**src/rtl/grab_pkg.sv**
```systemverilog
// Shared widths and helpers for the multi-hand grab detector.
package grab_pkg;

  localparam int HX_W_DEF      = 11;
  localparam int VY_W_DEF      = 10;
  localparam int RADIUS_SQ_DEF = 150;
  localparam int HIT_W         = 8;   // per-hand saturating hit counter
  localparam int REL_W         = 4;   // per-hand release debounce counter

  // Squared distance width: one sign bit per axis, doubled, plus a carry.
  function automatic int dist_w(input int hx_w);
    return 2 * (hx_w + 1) + 1;
  endfunction

  // Low bit of hand idx inside a packed per-hand bus.
  function automatic int lo_bit(input int idx, input int w);
    return idx * w;
  endfunction

endpackage

```
**src/rtl/hand_dist_pipe.sv**
```systemverilog
// One hand's two-stage squared-distance datapath: dx/dy, then dx^2+dy^2.
module hand_dist_pipe
  import grab_pkg::*;
#(
  parameter int HX_W = HX_W_DEF,
  parameter int VY_W = VY_W_DEF,
  localparam int DIST_W = 2 * (HX_W + 1) + 1
) (
  input  logic              clockin,
  input  logic              reset_n,
  input  logic [HX_W-1:0]   hcount,
  input  logic [VY_W-1:0]   vcount,
  input  logic [HX_W-1:0]   hand_x,
  input  logic [VY_W-1:0]   hand_y,
  output logic [DIST_W-1:0] dist_sq
);

  logic signed [HX_W:0]     r_dx_p1;
  logic signed [VY_W:0]     r_dy_p1;
  logic signed [2*HX_W+1:0] w_dx_ext;
  logic signed [2*HX_W+1:0] w_dx_sq;
  logic signed [2*VY_W+1:0] w_dy_ext;
  logic signed [2*VY_W+1:0] w_dy_sq;
  logic [DIST_W-1:0]        r_dist_p2;

  // Squares are computed at full product width so the far corner cannot wrap.
  assign w_dx_ext = {{(HX_W+1){r_dx_p1[HX_W]}}, r_dx_p1};
  assign w_dy_ext = {{(VY_W+1){r_dy_p1[VY_W]}}, r_dy_p1};
  assign w_dx_sq  = w_dx_ext * w_dx_ext;
  assign w_dy_sq  = w_dy_ext * w_dy_ext;

  // Stage 1: signed per-axis offsets from the hand.
  always_ff @(posedge clockin or negedge reset_n) begin
    if (!reset_n) begin
      r_dx_p1 <= '0;
      r_dy_p1 <= '0;
    end else begin
      r_dx_p1 <= signed'({1'b0, hcount} - {1'b0, hand_x});
      r_dy_p1 <= signed'({1'b0, vcount} - {1'b0, hand_y});
    end
  end

  // Stage 2: unsigned squared distance (both squares are non-negative).
  always_ff @(posedge clockin or negedge reset_n) begin
    if (!reset_n) begin
      r_dist_p2 <= '0;
    end else begin
      r_dist_p2 <= {1'b0, $unsigned(w_dx_sq)} + DIST_W'($unsigned(w_dy_sq));
    end
  end

  assign dist_sq = r_dist_p2;

endmodule

```
**src/rtl/grab_detect_multi.sv**
```systemverilog
// Per-pixel hold/hand overlap detector for NUM_HANDS hands with per-frame
// grab/vibrate commit on the (0,0) pixel, release debounce and a 3-cycle
// latency-matched sideband passthrough.
module grab_detect_multi
  import grab_pkg::*;
#(
  parameter int NUM_HANDS      = 2,
  parameter int HX_W           = HX_W_DEF,
  parameter int VY_W           = VY_W_DEF,
  parameter int RADIUS_SQ      = RADIUS_SQ_DEF,
  parameter int MIN_HITS       = 1,
  parameter int RELEASE_FRAMES = 1,
  parameter int SIDEBAND_W     = 3
) (
  input  logic                      clockin,
  input  logic                      reset_n,
  input  logic [HX_W-1:0]           hcount,
  input  logic [VY_W-1:0]           vcount,
  input  logic                      existsin,
  input  logic [SIDEBAND_W-1:0]     sideband_in,
  input  logic [NUM_HANDS*HX_W-1:0] hand_x,
  input  logic [NUM_HANDS*VY_W-1:0] hand_y,
  input  logic [NUM_HANDS-1:0]      hand_grab,
  output logic                      existsout,
  output logic [SIDEBAND_W-1:0]     sideband_out,
  output logic [NUM_HANDS-1:0]      grabbed,
  output logic [NUM_HANDS-1:0]      vibrate,
  output logic                      frame_done
);

  localparam int DIST_W = dist_w(HX_W);
  localparam logic [DIST_W-1:0] RAD_V  = DIST_W'(RADIUS_SQ);
  localparam logic [HIT_W-1:0]  MIN_V  = HIT_W'(MIN_HITS);
  localparam logic [REL_W:0]    REL_V  = (REL_W + 1)'(RELEASE_FRAMES);

  logic                  r_exists_p1, r_exists_p2, r_exists_p3;
  logic                  r_fm_p1, r_fm_p2;
  logic [NUM_HANDS-1:0]  r_grab_p1, r_grab_p2;
  logic [SIDEBAND_W-1:0] r_sb_p1, r_sb_p2, r_sb_p3;
  logic                  r_frame_done;
  logic [NUM_HANDS-1:0]  r_grabbed, r_vibrate, r_hover;
  logic [HIT_W-1:0]      r_hits [NUM_HANDS];
  logic [REL_W-1:0]      r_rel  [NUM_HANDS];

  logic [DIST_W-1:0]     w_dist     [NUM_HANDS];
  logic [REL_W:0]        w_rel_next [NUM_HANDS];
  logic [NUM_HANDS-1:0]  w_hit, w_contact, w_rel_done;
  logic                  w_fm;

  assign w_fm = (hcount == '0) && (vcount == '0);

  for (genvar i = 0; i < NUM_HANDS; i++) begin : g_hand
    hand_dist_pipe #(
      .HX_W (HX_W),
      .VY_W (VY_W)
    ) u_pipe (
      .clockin (clockin),
      .reset_n (reset_n),
      .hcount  (hcount),
      .vcount  (vcount),
      .hand_x  (hand_x[lo_bit(i, HX_W) +: HX_W]),
      .hand_y  (hand_y[lo_bit(i, VY_W) +: VY_W]),
      .dist_sq (w_dist[i])
    );

    assign w_hit[i]      = r_exists_p2 && (w_dist[i] < RAD_V);
    assign w_contact[i]  = (r_hits[i] >= MIN_V);
    assign w_rel_next[i] = {1'b0, r_rel[i]} + 1'b1;
    assign w_rel_done[i] = (w_rel_next[i] >= REL_V);
  end

  // Stages 1-3: control/sideband pipeline aligned with the distance datapath.
  always_ff @(posedge clockin or negedge reset_n) begin
    if (!reset_n) begin
      r_exists_p1 <= 1'b0;
      r_exists_p2 <= 1'b0;
      r_exists_p3 <= 1'b0;
      r_fm_p1     <= 1'b0;
      r_fm_p2     <= 1'b0;
      r_grab_p1   <= '0;
      r_grab_p2   <= '0;
      r_sb_p1     <= '0;
      r_sb_p2     <= '0;
      r_sb_p3     <= '0;
    end else begin
      r_exists_p1 <= existsin;
      r_exists_p2 <= r_exists_p1;
      r_exists_p3 <= r_exists_p2;
      r_fm_p1     <= w_fm;
      r_fm_p2     <= r_fm_p1;
      r_grab_p1   <= hand_grab;
      r_grab_p2   <= r_grab_p1;
      r_sb_p1     <= sideband_in;
      r_sb_p2     <= r_sb_p1;
      r_sb_p3     <= r_sb_p2;
    end
  end

  // Stage 3: accumulate hits/hover, and commit per-hand results on the marker.
  always_ff @(posedge clockin or negedge reset_n) begin
    if (!reset_n) begin
      r_grabbed    <= '0;
      r_vibrate    <= '0;
      r_hover      <= '0;
      r_frame_done <= 1'b0;
      for (int i = 0; i < NUM_HANDS; i++) begin
        r_hits[i] <= '0;
        r_rel[i]  <= '0;
      end
    end else begin
      r_frame_done <= r_fm_p2;
      for (int i = 0; i < NUM_HANDS; i++) begin
        if (r_fm_p2) begin
          // Commit uses last frame's totals; the marker pixel opens the new frame.
          if (r_grab_p2[i]) begin
            r_rel[i]     <= '0;
            r_grabbed[i] <= r_grabbed[i] | w_contact[i];
          end else if (w_rel_done[i]) begin
            r_rel[i]     <= '0;
            r_grabbed[i] <= 1'b0;
          end else if (r_rel[i] != '1) begin
            r_rel[i]     <= r_rel[i] + 1'b1;
          end
          r_vibrate[i] <= r_hover[i];
          r_hits[i]    <= (r_grab_p2[i] && w_hit[i]) ? HIT_W'(1) : '0;
          r_hover[i]   <= !r_grab_p2[i] && w_hit[i];
        end else if (r_grab_p2[i]) begin
          if (w_hit[i] && (r_hits[i] != '1)) begin
            r_hits[i] <= r_hits[i] + 1'b1;
          end
        end else if (w_hit[i]) begin
          r_hover[i] <= 1'b1;
        end
      end
    end
  end

  assign existsout    = r_exists_p3;
  assign sideband_out = r_sb_p3;
  assign grabbed      = r_grabbed;
  assign vibrate      = r_vibrate;
  assign frame_done   = r_frame_done;

endmodule

```
**config.mk**
```make
export PLATFORM = ihp-sg13g2
export DESIGN_NAME = grab_detect_multi
export DESIGN_NICKNAME = d
export VERILOG_FILES = /design/src/rtl/grab_pkg.sv /design/src/rtl/hand_dist_pipe.sv /design/src/rtl/grab_detect_multi.sv
export SDC_FILE = /design/constraint.sdc
export NUM_CORES = 1
export LEC_CHECK = 0
export BUFFER_PORTS_ARGS = -buffer_cell sg13g2_buf_4
export CAP_MARGIN = 10
export CORE_ASPECT_RATIO = 1.2
export CORE_UTILIZATION = 45
export CTS_BUF_LIST = sg13g2_buf_8
export DETAILED_ROUTE_END_ITERATION = 16
export GPL_ROUTABILITY_DRIVEN = 1
export PLACE_DENSITY = 0.65
export RECOVER_POWER = 100
export REMOVE_ABC_BUFFERS = 1
export SETUP_SLACK_MARGIN = 0.2
export SYNTH_ARGS = -nofsm -noshare
export SYNTH_HDL_FRONTEND = slang
export SYNTH_SLANG_ARGS = --single-unit
```
**constraint.sdc**
```tcl
create_clock -name clockin -period 5 [get_ports clockin]
set_input_delay 1 -clock clockin [delete_from_list [all_inputs] [get_ports clockin]]
set_output_delay 1 -clock clockin [all_outputs]
set_load 0.03 [all_outputs]
```
After elaboration in Yosys (flattened, before gate mapping)
Index checks and enable logic that the tools add are counted.
Cells by class
  mux-type cells: 24
  magnitude comparators: 6
  equality and inequality tests: 6
  add/sub/neg operators: 12
  bitwise operators: 2
  $mul: 4
  reduce and logical (&&, ||, !) cells: 31
Operator list (number)
  adder 24 x 22 -> 25 bit: 2
  < comparator 25 x 8 -> 1 bit, second input constant: 2
  multiplier 12 x 12 -> 24 bit: 2
  2-to-1 mux 8 bit: 6
  multiplier 11 x 11 -> 22 bit: 2
  2-to-1 mux 4 bit: 6
  subtractor 11 x 11 -> 12 bit: 2
  subtractor 10 x 10 -> 11 bit: 2
  adder 8 x 1 -> 8 bit, second input constant: 2
  greater-or-equal comparator 8 x 1 -> 1 bit, second input constant: 2
  != test 8 bit, second input constant: 2
  AND reduction 2 bit: 8
  nonzero test 2 bit: 8
  2-to-1 mux 1 bit: 12
  logical NOT 11 bit: 1
  adder 4 x 1 -> 5 bit, second input constant: 2
  greater-or-equal comparator 5 x 1 -> 1 bit, second input constant: 2
  logical NOT 10 bit: 1
  logical AND 1 bit: 9
  adder 4 x 1 -> 4 bit, second input constant: 2
  != test 4 bit, second input constant: 2
  nonzero test 3 bit: 2
  != test 2 bit, second input constant: 2
  logical NOT 1 bit: 2
  bitwise OR 1 bit: 2
Word-level totals
  word-level logic and storage cells: 111
  bits in registers: 145
  input bits: 71

Longest topological paths before layout
Gate-level depths: netlist (run 1).
  depth after elaboration: 6
  gate-level depth with buffers: 34

By module
Synthesis (run 1) repeated with hierarchy kept, for this count alone.
Second synthesis, totals
  cell total of the unflattened synthesis: 5625
  area total of the unflattened synthesis: 62718.1 sq um
Modules (own cells, without submodules)
  hand_dist_pipe: seq. area each 2253.5 sq um, area each 29586.4 sq um, instances 2, cells each 2719
  grab_detect_multi: seq. area each 2008.5 sq um, area each 3545.3 sq um, instances 1, cells each 187

Worst setup path after synthesis (run 1)
No wires, ideal clock.
  path type: register -> register
  start point: reg g_hand[0].u_pipe.r_dx_p1[1]
  end point: reg g_hand[0].u_pipe.r_dist_p2[21]
  path buffers: 7
  setup time: 125 ps
  period minus slack after synthesis: 3808 ps
  cell stages (with the launch flop): 31
  arrival time: 3683 ps
  path slack: 1192 ps
  path through: dfrbpq_1 -> buf_16 -> buf_8 -> buf_8 -> nand4_1 -> a21oi_2 -> mux4_1 -> nor2b_1 -> buf_1 -> or2_1 -> buf_2 -> mux2_1 -> nor4_1 -> xnor2_1 -> xor2_1 -> nand4_1 -> nor4_2 -> and4_1 -> buf_8 -> or3_2 -> buf_8 -> a22oi_1 -> nor4_2 -> nand2_2 -> a21o_1 -> a21oi_2 -> nand3_1 -> a22oi_1 -> or2_1 -> a21oi_2 -> xor2_1
On the way
  word-level cells in the longest chain between the ends: 2
RTL lines
  start, declared: RTL line hand_dist_pipe.sv:18  | logic signed [HX_W:0] r_dx_p1;
  start signal, assigned: RTL line hand_dist_pipe.sv:38  | r_dx_p1 <= signed'({1'b0, hcount} - {1'b0, hand_x});
  multiplier 12 x 12 -> 24 bit: RTL line hand_dist_pipe.sv:29  | assign w_dx_sq = w_dx_ext * w_dx_ext;
  adder 24 x 22 -> 25 bit: RTL line hand_dist_pipe.sv:48  | r_dist_p2 <= {1'b0, $unsigned(w_dx_sq)} + DIST_W'($unsigned(w_dy_sq));
  end signal, assigned: RTL line hand_dist_pipe.sv:48
  end, declared: RTL line hand_dist_pipe.sv:24  | logic [DIST_W-1:0] r_dist_p2;
Every way passes these cells.
A chain may end at the register's enable or synchronous reset.

Worst setup path after layout (run 1)
  start point: reg g_hand[1].u_pipe.r_dx_p1[3]
  end point: reg g_hand[1].u_pipe.r_dist_p2[21]
On the way
  word-level cells in the longest chain between the ends: 2
RTL lines (RTL line)
  start, declared: hand_dist_pipe.sv:18
  start signal, assigned: hand_dist_pipe.sv:38
  multiplier 12 x 12 -> 24 bit: hand_dist_pipe.sv:29
  adder 24 x 22 -> 25 bit: hand_dist_pipe.sv:48
  end signal, assigned: hand_dist_pipe.sv:48
  end, declared: hand_dist_pipe.sv:24
Every way passes these cells.

==> summary.txt, run 1 <==
Global route
  • Initial antenna violation count: 0
  • Largest net degree at the start of global routing: 17
  • Overflow after GRT: 0
  • Tot GR Track Use: 10.3%
  • Vias in the first global route: 33500
  • First-pass GRT wire length: between 200000 and 250000 um

Timing
  • Max Clock Skew: approximately 0.016 ns
  • Pins over their slew limit: 0
  • Max-fanout violation count: 1
  • Least-Margin Pin Slew: between 0.9 and 1 ns
  • Unrepaired setup endpoints after global routing: false
  • Post-layout min period: 4.56 ns
  • Count of final setup violators: 0
  • Period utilization: between 90% and 100%
  • Final Hold Fails: 0
  • Fmax: 0.219 GHz
  • Max_slew headroom: between 60% and 70%
  • Setup TNS: 0 ns

Min path
  • Hold endpoint: r_exists_p2
  • Hold Path Stages: 0
  • HP Start: r_exists_p1
  • Hold crit path type: reg -> reg

Route
  • Vias: about 36000
  • Final ANT Viol Nets: 0
  • Average wire per standard cell: roughly 25 um
  • DRC viols: 0
  • Via/cell ratio: ~6.8
  • Post-Route WL: around 130000 um
  • DRT iter0 DRCs: 2712
  • DRT Pass-1 Iters: 5

Synth
  • Dominant cell type by area after synthesis: xnor2_1
  • Post-synth top flop: dfrbpq_1
  • Yosys reg bits: between 100 and 150
  • Synth Warn #: 1
  • Mapped cell area: 61500 sq um
  • Post-Synthesis Cells: around 5400
  • Seq/Total Area, Yosys: roughly a tenth
  • Netlist cell types: 46
  • Mean Syn Cell Area: approximately 11 sq um
  • Top post-synthesis cells by area: xnor2_1 (13%), dfrbpq_1 (10%), o21ai_1 (8.1%)
  • Synth top area share: a little over an eighth

Clocking
  • Clk pin slew, worst setup/hold paths: roughly 0.03 ns
  • CTS tree: built
  • H-tree lvl count: 5
  • Clock latency on the worst-skew pair: approximately 0.34 ns
  • TritonCTS sink count: between 100 and 150
  • CTS Buffer Depth: 3
  • CTS Buf Count: 49
  • CTS root buf: buf_8

Floorplan
  • Die X-Extent: around 370 um
  • Core area: ~140000 sq um
  • Initial Utilization: roughly 46%
  • Io pins: 80
  • Tap cell count: 0
  • Num rows: approximately 110
  • Die area: roughly 160000 sq um
  • Die height: approximately 440 um

Finish
  • N_diodes: 0
  • # nets final: 5381
  • Most common cell after layout, fill and taps aside: xnor2_1
  • Share of layout cells above drive strength 1: between 4 and 5%
  • Commonest cells after routing, fill and taps aside: xnor2_1 (567), o21ai_1 (548), nand2_1 (539)
  • Synthesis-to-layout area growth: -3.58%

Setup path
  • Arrival time at the worst endpoint: ~4.8 ns
  • Critical Path End Type: flip-flop
  • Most used cell, CP: buf_1
  • CP max stage cell: a221oi_1
  • Worst EP required: 5.22 ns
  • CP startpoint kind: flip-flop
  • RR Startpoint: g_hand[1].u_pipe.r_dx_p1[3]
  • Flop-to-flop setup slack: ~0.44 ns
  • CP max stage delay: 0.30 ns
  • CP Max Fanout: 8
  • Worst setup path startpoint: g_hand[1].u_pipe.r_dx_p1[3]
  • Crit Path Category: reg -> reg
  • R2R depth: 29
  • RR Endpoint: g_hand[1].u_pipe.dist_sq[21]

Placed design
  • IO buf count: a little under 80
  • Dpl hpwl: ~110000 um
  • Placer Congestion: about 0.51

Run
  • Max cap viols: 0

Run status
  • Status: finished with violations
  • Failing checks: fanout limit
layer usage:
metal | global-route usage, % | up-vias | wire, um
Metal5 | 0 | - | 168
Metal4 | 0.0984 | 21 | 7720
Metal3 | 16.1 | 1319 | 57600
Metal2 | 25.7 | 16500 | 68700
Metal1 | - | 18200 | -
worst max-delay path by stage:
stage               slack [ns]                            to  cells past startpoint
detailed placement        0.38  g_hand[1].u_pipe.dist_sq[21]                     27
CTS                       0.35  g_hand[1].u_pipe.dist_sq[21]                     27
finish                    0.44  g_hand[1].u_pipe.dist_sq[21]                     29
global placement          0.49  g_hand[1].u_pipe.dist_sq[21]                     26
floorplan                 0.46  g_hand[0].u_pipe.dist_sq[21]                     24
global route              0.09  g_hand[0].u_pipe.dist_sq[21]                     30
what timing repair did:
item	4_1_cts	5_1_grt
setup buffers	0	51
setup endpoints to repair	0	9
hold buffers	0	0
gates resized for setup	0	4
registers in the layout (all words and copies together) (netlist names):
signal	flops
sideband_out	3
g_hand.u_pipe.r_dx_p1	24
vibrate	2
g_hand.u_pipe.r_dy_p1	22
r_exists_p2	1
r_exists_p1	1
r_sb_p2	3
r_fm_p1	1
r_grab_p1	2
frame_done	1
grabbed	2
r_hits	16
r_hover	2
r_fm_p2	1
r_grab_p2	2
g_hand.u_pipe.dist_sq	44
existsout	1
r_sb_p1	3
synth_stat cells, types with 24 or more instances:
cell / count
buf_8: 93
and4_1: 32
nand3_1: 174
and3_1: 37
buf_2: 165
nor2b_1: 113
a21o_1: 168
inv_1: 129
a221oi_1: 126
buf_1: 345
a22oi_1: 162
xnor2_1: 567
or2_1: 101
a21oi_1: 393
nor3_1: 112
nand2b_1: 143
nor4_1: 63
nand4_1: 111
nand2_1: 539
o21ai_1: 548
nor2_1: 427
or3_1: 41
mux2_1: 83
xor2_1: 209
nand3b_1: 29
dfrbpq_1: 131
and2_1: 166
nand2_2: 24
buf_4: 95
layout make-up:
cell class              instances  area (sq um)
repair buffers                552          4520
clock inverters                 3          16.3
multi-input cells            4437         46400
fillers                      8878         75700
inverters                     139           777
clock buffers                  49          1160
flip-flops and latches        131          6420
critical path, delay by kind of cell, from the launching register on:
| family | cells | cell delay, ns |
|---|---|---|
| DFF | 1 | 0.24 |
| and+or+nand+nor | 8 | 1.03 |
| xor gates and xnor gates | 1 | 0.09 |
| buffers and inverters | 5 | 0.83 |
| AOI/OAI and AO/OA | 14 | 2.08 |
| muxes | 1 | 0.17 |
cells by family after synthesis:
logic type	share of synthesized area [%]
buffers and inverters	14.1
AO/OA/AOI/OAI	23.6
XOR/XNOR	18.3
flip-flops	10.4
AND/OR/NAND/NOR	31.0
multiplexers	2.54
through the flow:
step | utilization (%) | worst slack [ns] | cell area (sq um) | hold WS [ns] | std cells
floorplan | - | 0.459 | 53600 | 0.184 | 4707
global placement | 42.9 | 0.488 | 57900 | 0.184 | 5208
detailed placement | 42.9 | 0.383 | 57900 | 0.184 | 5208
CTS | 43.7 | 0.352 | 59000 | 0.191 | 5260
global route | 43.9 | 0.0904 | 59300 | 0.193 | 5311
finish | 43.9 | 0.438 | 59300 | 0.187 | 5311
Power of run 1 is not shown: default switching activity piles up to over one toggle a cycle in this logic, so the estimate is an artifact.
==> run 2, diff against run 1 <==
Settings changed: CORE_UTILIZATION 45 to 50, PLACE_DENSITY 0.65 to 0.7.
==> run 2 against run 1 <==
  * Cell area hardly changed
  * Critical endpoint unchanged
  * The run still ends with fanout limit unresolved
  * Global-route usage is 0.74 points higher
  * Maximum frequency is 1.5% lower
==> summary.txt, run 2 (synthesis gave the netlist of run 1 again) <==
Run status
  • Status: finished with violations (unchanged)
  • Failing checks: fanout limit (unchanged)

Floorplan
  • Io pins: 80 (unchanged)
  • Num rows: 101 (was 106)
  • Die area: 149000 sq um (was 164000 sq um)
  • Core area: 122000 sq um (was 135000 sq um)
  • Die X-Extent: 355 um (was 373 um)
  • Tap cell count: 0 (unchanged)
  • Die height: 419 um (was 440 um)
  • Initial Utilization: 50.4% (was 45.6%)

Finish
  • Max FFs per register: 44 (unchanged)
  • N_diodes: 0 (unchanged)
  • Commonest cells after routing, fill and taps aside: xnor2_1 (567), o21ai_1 (548), nand2_1 (537) (was xnor2_1 (567), o21ai_1 (548), nand2_1 (539))
  • Final std cells w/o fill: 5312 (was 5311)
  • Share of layout cells above drive strength 1: 4.18% (was 4.03%)
  • # nets final: 5382 (was 5381)
  • Filler instances: 7682 (was 8878)
  • Synthesis-to-layout area growth: -3.49% (was -3.58%)
  • Most common cell after layout, fill and taps aside: xnor2_1 (unchanged)

Route
  • DRT Pass-1 Iters: 5 (unchanged)
  • Wire length on Metal2: 64600 um (was 68700 um)
  • Average wire per standard cell: 24.5 um (was 25.3 um)
  • Vias: 36000 (was 36100)
  • DRT iter0 DRCs: 2494 (was 2712)
  • Post-Route WL: 130000 um (was 134000 um)
  • Final ANT Viol Nets: 0 (unchanged)
  • WL Metal3: 57100 um (was 57600 um)
  • Via/cell ratio: 6.77 (was 6.79)
  • DRC viols: 0 (unchanged)
  • Metal4 wire len: 8570 um (was 7720 um)

Global route
  • Largest net degree at the start of global routing: 17 (unchanged)
  • First-pass GRT wire length: 206000 um (was 210000 um)
  • Overflow after GRT: 0 (unchanged)
  • Tot GR Track Use: 11.0% (was 10.3%)
  • Initial antenna violation count: 0 (unchanged)
  • Vias in the first global route: 33400 (was 33500)

Timing
  • Post-layout min period: 4.63 ns (was 4.56 ns)
  • Least-Margin Pin Slew: 0.737 ns (was 0.967 ns)
  • Unrepaired setup endpoints after global routing: true (was false)
  • Max Clock Skew: 0.0139 ns (was 0.0159 ns)
  • Count of final setup violators: 0 (unchanged)
  • Setup TNS: 0 ns (unchanged)
  • Fmax: 0.216 GHz (was 0.219 GHz)
  • Pins over their slew limit: 0 (unchanged)
  • Period utilization: 92.7% (was 91.2%)
  • Final Hold Fails: 0 (unchanged)
  • Max-fanout violation count: 1 (unchanged)
  • Max_slew headroom: 70.6% (was 61.4%)

Clocking
  • CTS root buf: buf_8 (unchanged)
  • CTS Buf Count: 49 (unchanged)
  • H-tree lvl count: 5 (unchanged)
  • CTS Buffer Depth: 3 (unchanged)
  • CTS tree: built (unchanged)
  • Cts hold-fix bufs: 0 (unchanged)
  • Clock latency on the worst-skew pair: 0.34 ns (about the same)
  • Clk pin slew, worst setup/hold paths: 0.03 ns (about the same)
  • TritonCTS sink count: 131 (unchanged)

Min path
  • Hold crit path type: reg -> reg (unchanged)
  • Hold Path Stages: 0 (unchanged)

Setup path
  • Critical Path End Type: flip-flop (unchanged)
  • R2R depth: 28 (was 29)
  • Arrival time at the worst endpoint: 4.84 ns (was 4.78 ns)
  • Crit Path Category: reg -> reg (unchanged)
  • CP startpoint kind: flip-flop (unchanged)
  • Most used cell, CP: buf_1 (unchanged)
  • CP max stage delay: 0.32 ns (was 0.30 ns)
  • Worst EP required: 5.21 ns (was 5.22 ns)
  • CP Max Fanout: 8 (unchanged)
  • CP max stage cell: a221oi_1 (unchanged)

Run
  • Max cap viols: 0 (unchanged)

Placed design
  • Placer Congestion: 0.521 (was 0.511)
  • Dpl hpwl: 106000 um (was 110000 um)
  • Post-placement cell count: 5212 (was 5208)
  • IO buf count: 79 (unchanged)
[run 2: changes by cell type in the layout (fill, tap and decap cells not counted), sizes merged]
| cell | before | now |
|---|---|---|
| buf | 598 | 597 |
| dlygate4sd2 | 3 | 5 |
[run 2: per-layer routing]
| metal | share of wire [%] | vias to the layer above | global-route usage [%] |
|---|---|---|---|
| Metal1 | - | 18200 | - |
| Metal2 | 50 | 16400 | 27.1 |
| Metal3 | 44 | 1338 | 17.5 |
| Metal4 | 6.6 | 19 | 0.384 |
| Metal5 | 0.082 | - | 0 |
[run 2: repair_timing]
item	4_1_cts	5_1_grt
setup buffers	0	48
setup endpoints to repair	0	8
gates resized for setup	0	11
[run 2: critical path: cells and delay by family (launching register included)]
family | cells | cell delay (ns)
XOR/XNOR | 1 | 0.09
AO/OA/AOI/OAI | 14 | 2.13
flip-flops | 1 | 0.23
buffers and inverters | 4 | 0.71
AND/OR/NAND/NOR | 9 | 1.35
[run 2: area by class of cell]
| cell class | instances | area, sq um | share of cell area, % |
|---|---|---|---|
| Clock buffer | 49 | 1160 | 1.95 |
| Clock inverter | 3 | 16.3 | 0.0275 |
| Inverter | 139 | 777 | 1.31 |
| Multi-Input combinational cell | 4437 | 46400 | 78.2 |
| Sequential cell | 131 | 6420 | 10.8 |
| Timing Repair Buffer | 553 | 4570 | 7.69 |
[run 2: through the flow]
stage	hold slack (ns)	worst slack [ns]	utilization [%]	area [sq um]
after global placement	0.184	0.516	47.4	57900
after floorplan	0.184	0.459	-	53600
after detailed placement	0.184	0.409	47.4	57900
after CTS	0.170	0.393	48.4	59100
final	0.182	0.367	48.6	59400
after global routing	0.175	0.0989	48.6	59400
[run 2: final timing paths]
kind,startpoint,to,slack (ns)
worst max-delay path,g_hand[1].u_pipe.r_dx_p1[3],g_hand[1].u_pipe.dist_sq[21],0.37
worst min-delay path,r_fm_p1,r_fm_p2,0.18
worst max register to register,g_hand[1].u_pipe.r_dx_p1[3],g_hand[1].u_pipe.dist_sq[21],0.37
worst min register to register,r_fm_p1,r_fm_p2,0.18
max in group asynchronous,reset_n,vibrate[0],2.84
min in group asynchronous,reset_n,g_hand[1].u_pipe.dist_sq[11],1.23
Power of run 2 is left out for the same reason.
==> run 3, diff against run 2 <==
Settings changed: CORE_MARGIN set to 20.
==> run 3 against run 2 <==
  * The run still ends with fanout limit unresolved
  * Non-clock buffer count decreased by 9
  * Sequential share of layout area about the same
  * Die area grew 2.6%
  * Global-route usage is 0.10 points lower
  * First-iteration DRC count shrank 9.1%
  * Critical endpoint unchanged
  * Highest routed layer unchanged
==> summary.txt, run 3 (synthesis gave the netlist of run 1 again) <==
Floorplan
  • Io pins: 80 (unchanged)
  • Tap cell count: 0 (unchanged)
  • Die area: 153000 sq um (was 149000 sq um)
  • Die height: 424 um (was 419 um)
  • Die X-Extent: 360 um (was 355 um)
  • Core area: 121000 sq um (was 122000 sq um)
  • Num rows: 100 (was 101)
  • Initial Utilization: 50.9% (was 50.4%)

Timing
  • Pins over their slew limit: 0 (unchanged)
  • Max-fanout violation count: 1 (unchanged)
  • Fmax: 0.220 GHz (was 0.216 GHz)
  • Unrepaired setup endpoints after global routing: true (unchanged)
  • Setup ws final: 0.452 ns (was 0.367 ns)
  • Least-Margin Pin Slew: 0.691 ns (was 0.737 ns)
  • Max_slew headroom: 72.4% (was 70.6%)
  • Setup TNS: 0 ns (unchanged)
  • Final Hold Fails: 0 (unchanged)
  • Max Clock Skew: 0.0139 ns (about the same)
  • Period utilization: 91.0% (was 92.7%)
  • Post-layout min period: 4.55 ns (was 4.63 ns)
  • Count of final setup violators: 0 (unchanged)

Global route
  • Overflow after GRT: 0 (unchanged)
  • Largest net degree at the start of global routing: 17 (unchanged)
  • First-pass GRT wire length: 209000 um (was 206000 um)
  • Vias in the first global route: 33800 (was 33400)
  • Tot GR Track Use: 10.9% (was 11.0%)
  • Initial antenna violation count: 0 (unchanged)

Clocking
  • Clk pin slew, worst setup/hold paths: 0.03 ns (about the same)
  • CTS Buffer Depth: 3 (unchanged)
  • CTS Buf Count: 49 (unchanged)
  • Cts hold-fix bufs: 0 (unchanged)
  • H-tree lvl count: 5 (unchanged)
  • CTS tree: built (unchanged)
  • TritonCTS sink count: 131 (unchanged)
  • CTS root buf: buf_8 (unchanged)
  • Clock latency on the worst-skew pair: 0.35 ns (was 0.34 ns)

Finish
  • Final std cells w/o fill: 5303 (was 5312)
  • Share of layout cells above drive strength 1: 4.37% (was 4.18%)
  • Filler instances: 7662 (was 7682)
  • N_diodes: 0 (unchanged)
  • Area of the multi-input gates: 46400 sq um (about the same)
  • # nets final: 5373 (was 5382)
  • Commonest cells after routing, fill and taps aside: xnor2_1 (567), o21ai_1 (548), nand2_1 (537) (unchanged)
  • Most common cell after layout, fill and taps aside: xnor2_1 (unchanged)
  • Max FFs per register: 44 (unchanged)
  • Final Util: 49.1% (was 48.6%)
  • Register area: 6420 sq um (unchanged)
  • Synthesis-to-layout area growth: -3.58% (was -3.49%)

Route
  • Via/cell ratio: 6.84 (was 6.77)
  • DRT iter0 DRCs: 2268 (was 2494)
  • DRC viols: 0 (unchanged)
  • Vias: 36300 (was 36000)
  • Average wire per standard cell: 24.7 um (was 24.5 um)
  • DRT Pass-1 Iters: 5 (unchanged)
  • Final ANT Viol Nets: 0 (unchanged)
  • Post-Route WL: 131000 um (was 130000 um)

Setup path
  • Flop-to-flop setup slack: 0.45 ns (was 0.37 ns)
  • Arrival time at the worst endpoint: 4.76 ns (was 4.84 ns)
  • Crit Path Category: reg -> reg (unchanged)
  • Worst EP required: 5.21 ns (about the same)
  • CP startpoint kind: flip-flop (unchanged)
  • CP Max Fanout: 8 (unchanged)
  • Critical Path End Type: flip-flop (unchanged)

Placed design
  • Dpl ws: 0.434 ns (was 0.409 ns)
  • IO buf count: 79 (unchanged)
  • Placer Congestion: 0.532 (was 0.521)
  • Dpl hpwl: 106000 um (about the same)
  • Post-placement cell count: 5207 (was 5212)

Run status
  • Failing checks: fanout limit (unchanged)
  • Status: finished with violations (unchanged)

Min path
  • Hold crit path type: reg -> reg (unchanged)

Run
  • Max cap viols: 0 (unchanged)
-- run 3: cell count changes in the layout (fill, tap and decap cells not counted), sizes merged --
cell,delta
buf,-10
dlygate4sd2,+1
-- run 3: per-layer routing --
metal   track usage [%]  wire (um)  up-vias
Metal3             17.3      58200     1412
Metal5                0        167        -
Metal4            0.332       8490       30
Metal2             27.0      64300    16600
Metal1                -          -    18200
-- run 3: stage by stage --
stage | hold slack [ns] | area (sq um)
floorplan | 0.184 | 53600
global placement | 0.184 | 57900
detailed placement | 0.184 | 57900
CTS | 0.190 | 59000
global route | 0.191 | 59300
finish | 0.189 | 59300
-- run 3: what timing repair did --
| action | 4_1_cts | 5_1_grt |
|---|---|---|
| setup buffers | 0 | 44 |
| gates resized for setup | 0 | 4 |
| endpoints found under the setup margin | 0 | 10 |
| hold endpoints to repair | 0 | 0 |
-- run 3: final timing paths --
path / endpoint / from / cells past startpoint
max: g_hand[1].u_pipe.dist_sq[21] / g_hand[1].u_pipe.r_dx_p1[4] / 26
min: sideband_out[1] / r_sb_p2[1] / 0
max reg2reg: g_hand[1].u_pipe.dist_sq[21] / g_hand[1].u_pipe.r_dx_p1[4] / 26
min reg2reg: sideband_out[1] / r_sb_p2[1] / 0
max in group asynchronous: r_grab_p2[0] / reset_n / 6
min in group asynchronous: g_hand[1].u_pipe.dist_sq[14] / reset_n / 1
-- run 3: final cells by class --
cell class              instances  area share, %
clock inverters                 3         0.0275
multi-input cells            4437           78.3
repair buffers                544           7.60
flip-flops and latches        131           10.8
clock buffers                  49           1.95
inverters                     139           1.31
-- run 3: worst max-delay path, stage by stage, from the launching register on --
cell and delay (ns):
dfrbpq_1 0.23, buf_1 0.20, buf_1 0.19, nand2_1 0.18, nor2_2 0.12, a21o_1 0.18
xor2_1 0.30, mux2_1 0.27, a221oi_1 0.25, nand2_1 0.14, a21o_1 0.19, a221oi_1 0.25
nor2_1 0.09, xor2_1 0.13, a21oi_1 0.25, nor3_1 0.11, nor4_2 0.21, nand2_1 0.13
a21oi_2 0.11, o21ai_1 0.12, a21oi_2 0.11, nor2_2 0.08, o21ai_1 0.13, a21oi_2 0.12
o21ai_1 0.12, a21oi_1 0.10, xnor2_1 0.10
Power of run 3 is left out for the same reason.
